$ cat config.mk
export PLATFORM = ihp-sg13g2
export DESIGN_NAME = rca_slice_sequencer
export DESIGN_NICKNAME = d
export VERILOG_FILES = /design/src/rtl/rca_slice_sequencer.sv
export SDC_FILE = /design/constraint.sdc
export NUM_CORES = 1
export LEC_CHECK = 0
export ABC_AREA = 1
export BUFFER_PORTS_ARGS = -buffer_cell sg13g2_buf_2
export CAP_MARGIN = 15
export CELL_PAD_IN_SITES_DETAIL_PLACEMENT = 2
export CELL_PAD_IN_SITES_GLOBAL_PLACEMENT = 2
export CORE_MARGIN = 22
export CORE_UTILIZATION = 36
export CTS_CLUSTER_DIAMETER = 120
export DETAILED_ROUTE_END_ITERATION = 7
export PLACE_DENSITY = 0.94
export SYNTH_ARGS = -nofsm -noshare
export SYNTH_HDL_FRONTEND = slang
export SYNTH_SLANG_ARGS = --single-unit
$ cat constraint.sdc
create_clock -name clk -period 1.4 [get_ports clk]
set_input_delay 0.07 -clock clk [delete_from_list [all_inputs] [get_ports clk]]
set_output_delay 0.07 -clock clk [all_outputs]
set_load 0.05 [all_outputs]
$ cat src/rtl/rca_slice_sequencer.sv
// rca_slice_sequencer: adds two WIDTH-bit operands one SLICE-bit chunk per clock
// on a shared external ripple-carry slice, LSB first, with valid/ready on both sides.
module rca_slice_sequencer #(
  parameter int WIDTH = 16,
  parameter int SLICE = 4
) (
  input  logic             clk,
  input  logic             rst_n,
  input  logic             start_valid,
  output logic             start_ready,
  input  logic [WIDTH-1:0] a_in,
  input  logic [WIDTH-1:0] b_in,
  input  logic             cin_in,
  output logic [SLICE-1:0] slice_a,
  output logic [SLICE-1:0] slice_b,
  output logic             slice_cin,
  input  logic [SLICE-1:0] slice_sum,
  input  logic             slice_cout,
  output logic             done_valid,
  input  logic             done_ready,
  output logic [WIDTH-1:0] sum_out,
  output logic             cout_out,
  output logic             busy
);
  localparam int NSLICE = WIDTH / SLICE;
  localparam int IW = NSLICE > 1 ? $clog2(NSLICE) : 1;

  typedef enum logic [1:0] {IDLE, RUN, DONE} state_t;

  state_t state_q, state_d;
  logic [IW-1:0] idx_q, idx_d;
  logic carry_q, carry_d, cout_q, cout_d;
  logic [NSLICE-1:0][SLICE-1:0] a_q, a_d, b_q, b_d, sum_q, sum_d;
  logic last;

  assign last = idx_q == IW'(NSLICE - 1);

  always_ff @(posedge clk or negedge rst_n) begin
    if (!rst_n) begin
      state_q <= IDLE;
      idx_q   <= '0;
      carry_q <= 1'b0;
      cout_q  <= 1'b0;
      a_q     <= '0;
      b_q     <= '0;
      sum_q   <= '0;
    end else begin
      state_q <= state_d;
      idx_q   <= idx_d;
      carry_q <= carry_d;
      cout_q  <= cout_d;
      a_q     <= a_d;
      b_q     <= b_d;
      sum_q   <= sum_d;
    end
  end

  // cout is captured separately so the result stays stable while carry_q is reused by the next op
  always_comb begin
    state_d = state_q;
    idx_d   = idx_q;
    carry_d = carry_q;
    cout_d  = cout_q;
    a_d     = a_q;
    b_d     = b_q;
    sum_d   = sum_q;
    if (state_q == IDLE && start_valid) begin
      state_d = RUN;
      a_d     = a_in;
      b_d     = b_in;
      carry_d = cin_in;
      idx_d   = '0;
    end else if (state_q == RUN) begin
      sum_d[idx_q] = slice_sum;
      carry_d      = slice_cout;
      idx_d        = last ? '0 : idx_q + IW'(1);
      if (last) begin
        state_d = DONE;
        cout_d  = slice_cout;
      end
    end else if (state_q == DONE && done_ready) begin
      state_d = IDLE;
    end
  end

  assign slice_a     = state_q == RUN ? a_q[idx_q] : '0;
  assign slice_b     = state_q == RUN ? b_q[idx_q] : '0;
  assign slice_cin   = state_q == RUN ? carry_q : 1'b0;
  assign start_ready = state_q == IDLE;
  assign done_valid  = state_q == DONE;
  assign busy        = state_q != IDLE;
  assign sum_out     = sum_q;
  assign cout_out    = cout_q;
endmodule

$ cat ihp-sg13g2_excerpts/config.mk
# Excerpt of ihp-sg13g2/config.mk
# The design's config.mk overrides what is set with ?=.
export DONT_USE_CELLS += \
sg13g2_lgcp_1 \
sg13g2_sighold \
sg13g2_slgcp_1 \
sg13g2_dfrbp_2
export MIN_ROUTING_LAYER    ?= Metal2
export MAX_ROUTING_LAYER    ?= Metal5
$ cat ihp-sg13g2_excerpts/tech.lef
# Excerpt of ihp-sg13g2/lef/sg13g2_tech.lef
LAYER Metal1
  TYPE ROUTING ;
  DIRECTION HORIZONTAL ;
  PITCH 0.42 ;
  WIDTH 0.16 ;
END Metal1
LAYER Metal2
  TYPE ROUTING ;
  DIRECTION VERTICAL ;
  PITCH 0.48 ;
  WIDTH 0.20 ;
END Metal2
LAYER Metal3
  TYPE ROUTING ;
  DIRECTION HORIZONTAL ;
  PITCH 0.42 ;
  WIDTH 0.20 ;
END Metal3
LAYER Metal4
  TYPE ROUTING ;
  DIRECTION VERTICAL ;
  PITCH 0.48 ;
  WIDTH 0.20 ;
END Metal4
LAYER Metal5
  TYPE ROUTING ;
  DIRECTION HORIZONTAL ;
  PITCH 0.42 ;
  WIDTH 0.20 ;
END Metal5
# Excerpt of ihp-sg13g2/lef/sg13g2_stdcell.lef
SITE CoreSite
  CLASS CORE ;
  SIZE 0.48 BY 3.78 ;
END CoreSite
$ cat ihp-sg13g2_excerpts/setRC.tcl
# Excerpt of ihp-sg13g2/setRC.tcl
# kohm/um and pF/um, for estimates until the routed wires are extracted.
set_layer_rc -layer Metal2 -resistance 2.53519E-03 -capacitance 1.69121E-04
set_layer_rc -layer Metal3 -resistance 1.54329E-03 -capacitance 1.82832E-04
set_layer_rc -layer Metal4 -resistance 6.31424E-04 -capacitance 1.66454E-04
set_layer_rc -layer Metal5 -resistance 6.84051E-04 -capacitance 8.57431E-05
set_wire_rc -signal -resistance 2.07259E-03 -capacitance 1.73072E-04
set_wire_rc -clock -resistance 2.48603E-03 -capacitance 1.44812E-04
$ cat ihp-sg13g2_excerpts/cells.lib
/* An excerpt, not the whole library; the values are those that the flow read. Cells: for some kinds
   of gate, the type with the most total area after synthesis. It also covers part of the worst
   setup path after layout. Delay tables are given for some arcs of that path. Further tables are
   examples, with their first few index points only. Other cells, attributes and tables are omitted.
   */
/* ihp-sg13g2/lib/sg13g2_stdcell_typ_1p20V_25C.lib */
library (sg13g2_stdcell_typ_1p20V_25C) {
  delay_model : table_lookup;
  capacitive_load_unit (1,pf);
  leakage_power_unit : "1pW";
  time_unit : "1ns";
  voltage_unit : "1V";
  nom_temperature : 25;
  nom_voltage : 1.2;
  operating_conditions (sg13g2_stdcell_typ_1p20V_25C) {
    process : 1;
    temperature : 25;
    voltage : 1.2;
  }
  lu_table_template (TIMING_DELAY_7x7ds1) {
    variable_1 : input_net_transition;
    variable_2 : total_output_net_capacitance;
  }
  power_lut_template (passive_POWER_7x1ds1) {
    variable_1 : input_transition_time;
  }
  cell (sg13g2_buf_2) {
    area : 9.072;
    pin (X) {
      direction : "output";
      function : "A";
      max_capacitance : 0.6;
      timing () {
        related_pin : "A";
        timing_sense : positive_unate;
        timing_type : combinational;
        cell_rise (TIMING_DELAY_7x7ds1) {
          index_1 ("0.0186, 0.0966, 0.174, 0.3294, 0.6408, 1.263, 2.5074");
          index_2 ("0.001, 0.0468, 0.078, 0.1296, 0.216, 0.36, 0.6");
          values ( \
            "0.0560683, 0.126202, 0.169967, 0.241918, 0.362315, 0.562233, 0.895548", \
            "0.0935084, 0.164723, 0.20844, 0.280341, 0.400506, 0.601202, 0.934418", \
            "0.117733, 0.190429, 0.234213, 0.306203, 0.42641, 0.626761, 0.960431", \
            "0.152792, 0.229717, 0.272788, 0.344359, 0.46425, 0.664215, 0.997503", \
            "0.200937, 0.287749, 0.330368, 0.401223, 0.520785, 0.719891, 1.05289", \
            "0.26609, 0.368462, 0.411913, 0.48229, 0.601108, 0.800279, 1.13212", \
            "0.354724, 0.48041, 0.528316, 0.600564, 0.719995, 0.917843, 1.24889" \
          );
        }
      }
    }
    pin (A) {
      direction : "input";
      capacitance : 0.00261926;
    }
  }
  cell (sg13g2_dfrbpq_1) {
    area : 48.9888;
    cell_leakage_power : 510.516;
    pin (Q) {
      direction : "output";
      function : "IQ";
      max_capacitance : 0.3;
    }
    pin (CLK) {
      direction : "input";
      capacitance : 0.00276968;
      internal_power () {
        rise_power (passive_POWER_7x1ds1) {
          index_1 ("0.0186, 0.0966, 0.174");
          values ( \
            "0.0110468, 0.0106605, 0.0106869" \
          );
        }
      }
    }
    pin (D) {
      direction : "input";
      capacitance : 0.00141962;
    }
    pin (RESET_B) {
      direction : "input";
      capacitance : 0.00508666;
    }
    ff (IQ,IQN) {
      clear : "RESET_B'";
      clocked_on : "CLK";
      next_state : "D";
    }
  }
  cell (sg13g2_inv_1) {
    area : 5.4432;
    cell_leakage_power : 63.0032;
    pin (Y) {
      direction : "output";
      function : "!(A)";
      max_capacitance : 0.3;
    }
    pin (A) {
      direction : "input";
      capacitance : 0.00286745;
    }
  }
  cell (sg13g2_nand2_1) {
    area : 7.2576;
    cell_leakage_power : 81.2456;
    pin (Y) {
      direction : "output";
      function : "!(A*B)";
      max_capacitance : 0.3;
    }
    pin (A) {
      direction : "input";
      capacitance : 0.00288593;
    }
    pin (B) {
      direction : "input";
      capacitance : 0.00297812;
    }
  }
  cell (sg13g2_nor2_1) {
    area : 7.2576;
    pin (Y) {
      direction : "output";
      function : "!(A+B)";
      max_capacitance : 0.3;
      timing () {
        related_pin : "A";
        timing_sense : negative_unate;
        timing_type : combinational;
        cell_fall (TIMING_DELAY_7x7ds1) {
          index_1 ("0.0186, 0.0966, 0.174, 0.3294, 0.6408, 1.263, 2.5074");
          index_2 ("0.001, 0.0234, 0.039, 0.0648, 0.108, 0.18, 0.3");
          values ( \
            "0.025147, 0.0766595, 0.111257, 0.168277, 0.263659, 0.422567, 0.687349", \
            "0.0514367, 0.123247, 0.160424, 0.218452, 0.313842, 0.472716, 0.7375", \
            "0.0665129, 0.158645, 0.202051, 0.265063, 0.362905, 0.521918, 0.786488", \
            "0.0866908, 0.21205, 0.267323, 0.343777, 0.45335, 0.618683, 0.883989", \
            "0.113926, 0.290583, 0.365769, 0.466, 0.602317, 0.793894, 1.07699", \
            "0.148626, 0.400171, 0.507214, 0.64446, 0.829718, 1.07396, 1.41199", \
            "0.191444, 0.541828, 0.697173, 0.897456, 1.15292, 1.49153, 1.93182" \
          );
        }
      }
    }
    pin (A) {
      direction : "input";
      capacitance : 0.00304068;
    }
    pin (B) {
      direction : "input";
      capacitance : 0.00291906;
    }
  }
  cell (sg13g2_o21ai_1) {
    area : 9.072;
    cell_leakage_power : 126.64;
    pin (Y) {
      direction : "output";
      function : "!((A1+A2)*B1)";
      max_capacitance : 0.3;
    }
    pin (A1) {
      direction : "input";
      capacitance : 0.00337155;
    }
    pin (A2) {
      direction : "input";
      capacitance : 0.0033406;
    }
    pin (B1) {
      direction : "input";
      capacitance : 0.00320963;
    }
  }
}
# Use of the excerpt's cells after synthesis
# synth_cell_usage
lib_cell,count,area_um2
dfrbpq_1,54,2645.4
nand2_1,75,544.3
o21ai_1,49,444.5
inv_1,42,228.6
nor2_1,18,130.6
buf_2,3,27.2
types not in the excerpt (12),58,627.8
all cells,299,4648.5

# Worst setup path after layout, arc by arc
# Extracted parasitics: loads include the wires, and delays are computed at the effective capacitance, not at the whole load.
# layout_path_start
path_kind,register -> output
launch_clk_at_ns,0.2328
# layout_arcs
lib_cell,arc,edges,wire_delay_in_ns,input_slew_ns,load_cap_pF,arc_delay_ns,t_out_ns
dfrbpq_1,CLK->Q,rise->rise,0.0000,0.0484,0.0427,0.2892,0.5221
buf_1,A->X,rise->rise,0.0007,0.1778,0.0354,0.2049,0.7277
nand3_1,A->Y,rise->fall,0.0004,0.1504,0.0102,0.1470,0.8751
nand2_1,B->Y,fall->rise,0.0002,0.1217,0.0090,0.0880,0.9633
nor2_1,A->Y,rise->fall,0.0002,0.0655,0.0041,0.0499,1.0134
nor2b_1,A->Y,fall->rise,0.0000,0.0322,0.0072,0.0769,1.0903
buf_2,A->X,rise->rise,0.0001,0.0774,0.0535,0.1640,1.2544
# layout_capture
arrival_time_ns,1.2553
required_time_ns,1.3300
path_slack_ns,0.0747

==> results.md <==
* Status: complete, no violations
* Maximum clock skew at final layout at 0.00480 ns
* Clock slew at reported path FFs at 0.05 ns
* Post-synth design cell area at 4650 um^2
* Final worst-path cycle share at 0.947
* Critical path start-end classification: reg2out
* Clock latency on the worst-skew pair at 0.24 ns
* Via count at 2507
* Wire length of the first global-routing pass at 18300 um
* Count of final max-slew check failures at 0
* Vias in the first global route at 2567
* Detailed-router iteration count before antenna repair at 4
* Metal3 routed WL at 5100 um
* Sequential-to-total area share from yosys stat at 0.569
* Most frequent cells in the layout: sg13g2_buf_2, sg13g2_nand2_1, sg13g2_dfrbpq_1
* Antenna violations before repair at 0
* Worst-Margin Slew at 0.243 ns
* Data required, critical path at 1.33 ns
* Tightest slew margin relative to the limit at 0.903
* Final Power at 0.00663 W
* Placeable core region at 12400 um^2
* Wire length the detailed router placed on Metal2 at 7930 um
* Pins over their fanout limit at 0
* Pwr per Cell Area at 1100 nW/um^2
* Yosys warning total at 1
* Growth of design area from synthesis to finish at 29.1%
* Post-Place Cells at 387
* Max H-tree Level at 3
* CP max stage delay at 0.29 ns
* Element type at the critical path start: flop
* Mean cell area of the mapped netlist at 15.5 um^2
* Antenna violation net count after detailed routing at 0
* Critical Path AT at 1.26 ns
* Synthesized netlist net count at 341
* Highest clock rate at 755 MHz
* Buffers from clock root to sink, at most at 2
* Leading cell type in the layout, fill and taps excluded: sg13g2_buf_2
* Highest routing layer actually used: Metal5
* Proportion of layout cells with a drive suffix above 1 at 0.232
* GRT Util Overall at 0.0677
* Synthesized instance count at 299
* Most frequently used flop master after synthesis: sg13g2_dfrbpq_1
* Num rows at 29
* Count of final hold-check violations at 0
* Max-cap check violation count at 0
* Fraction of the core area covered by cells at the end of the flow at 0.483
* Global route overflow at 0
* Total DRC errors in the routed layout at 0
* Series of cell instances along the critical path: buf_1 -> nand3_1 -> nand2_1 -> nor2_1 -> nor2b_1 -> buf_2
* Routed vias/inst at 5.82
* Total Routed Length at 13300 um
* 1st-iter DRT viols at 162
* Final critical delay including setup and external delays at 1.33 ns
* Leak at 428 nW
* Total CTS buffers at 9
* Final cell count without fillers at 431
* Path type of the worst min-delay path: in2reg
* Top-Level Pins at 71
* Metal4 Wirelength at 259 um
* Worst-path fanout max at 8
* Number of tap cells inserted at 0
* Antenna Diode Count at 0
* Maximum number of pins on one net before global-route repair at 9
* Die span in y at 158 um
* Die area at 24800 um^2
* Floorplan die width at 158 um
* Number of nets in the layout at 473
* Post-synthesis cell type count at 18
* Setup crit end kind: output port
* CTS root buf: sg13g2_buf_4
* CTS sink count at 54
* Routed length per instance at 30.9 um
* Detailed placement HPWL at 8900 um
* CTS tree: done
* Port-buffer cells at 70
* Cell at the slowest stage of the critical path: sg13g2_dfrbpq_1
* Yosys reg bits at 54
* Total setup violations reported at the end of the flow at 0
* Starting density of the core at 0.374
* Final RePlAce weighted congestion at 0.503
* Largest vdd supply drop at 0.0211 V
-- what timing repair did --
item | CTS | global route
setup endpoints to repair | 2 | 7
hold buffers | 28 | 2
gates resized for setup | 1 | 9
setup buffers | 0 | 3
pin swaps | 0 | 1
endpoints found under the hold margin | 28 | 2
cloned | 0 | 0
-- layer usage --
metal | vias to the layer above | GRT usage
Metal3 | 38 | 0.0961
Metal4 | 2 | 0
Metal5 | - | 0
Metal2 | 1220 | 0.186
Metal1 | 1247 | -
-- cell usage after synthesis, types with 3 or more instances --
cell type,count,share of area
sg13g2_a21oi_1,4,0.0078
sg13g2_nand3_1,26,0.051
sg13g2_nor2_1,18,0.028
sg13g2_buf_2,3,0.0059
sg13g2_buf_8,4,0.020
sg13g2_nand2_1,75,0.12
sg13g2_dfrbpq_1,54,0.57
sg13g2_nand2_2,4,0.0094
sg13g2_nor2b_1,9,0.018
sg13g2_buf_4,5,0.016
sg13g2_inv_1,42,0.049
sg13g2_o21ai_1,49,0.096
-- worst max-delay path, delay by kind of cell (launching register included) --
kind	cells	cell delay, ns
AND/OR/NAND/NOR	4	0.37
buffers and inverters	2	0.36
flip-flops	1	0.29
-- where the power goes --
part | switching [W] | internal, W | total [W]
clock | 0.000344 | 0.000242 | 0.000586
combinational | 0.00178 | 0.000852 | 0.00263
sequential | 0.000320 | 0.00309 | 0.00341
total | 0.00244 | 0.00419 | 0.00663
-- stage by stage --
| stage | setup slack [ns] | setup TNS (ns) | cell area, um^2 | hold slack (ns) |
|---|---|---|---|---|
| floorplan | 0.226 | 0 | 4650 | 0.167 |
| detailed placement | 0.260 | 0 | 5320 | 0.243 |
| finish | 0.0747 | 0 | 6000 | 0.0237 |
| global placement | 0.333 | 0 | 5320 | 0.235 |
| global route | -0.0415 | -0.117 | 6000 | 0.0123 |
| CTS | 0.0299 | 0 | 5920 | 0.00285 |
-- registers in the layout, summed over array words and instances, names as in the netlist --
register / count
b_q: 16
cout_out: 1
carry_q: 1
a_q: 16
idx_q: 2
state_q: 2
sum_out: 16
-- final cells by class --
cell class              count  area (um^2)
clock buffers               9          131
clock inverters             2         10.9
flip-flops and latches     54         2650
repair buffers            134         1410
inverters                  43          243
fillers                   823         6420
multi-input cells         189         1560
-- logic make-up (layout without fill, tap and decap cells) --
kind of cell,after synthesis,after routing,share of synthesized area
AND/OR/NAND/NOR,136,136,0.233
flip-flops,54,54,0.569
AO/OA/AOI/OAI,53,53,0.103
buffers and inverters,56,188,0.0948
-- path summary, 6_finish.rpt --
| check | startpoint | to | slack (ns) | cells past startpoint |
|---|---|---|---|---|
| worst min register to register | sum_out[5]$_DFFE_PN0P_ | sum_out[5]$_DFFE_PN0P_ | 0.30 | 2 |
| worst max-delay path | idx_q[1]$_DFFE_PN0P_ | slice_a[2] | 0.07 | 6 |
| min in group asynchronous | rst_n | b_q[9]$_DFFE_PN0P_ | 0.08 | 1 |
| max in group asynchronous | rst_n | carry_q$_DFFE_PN0P_ | 0.81 | 3 |
| worst max register to register | state_q[0]$_DFFE_PN0P_ | a_q[6]$_DFFE_PN0P_ | 0.22 | 6 |
| worst min-delay path | a_in[0] | a_q[0]$_DFFE_PN0P_ | 0.02 | 3 |
Power figures use the tool's default switching activity.
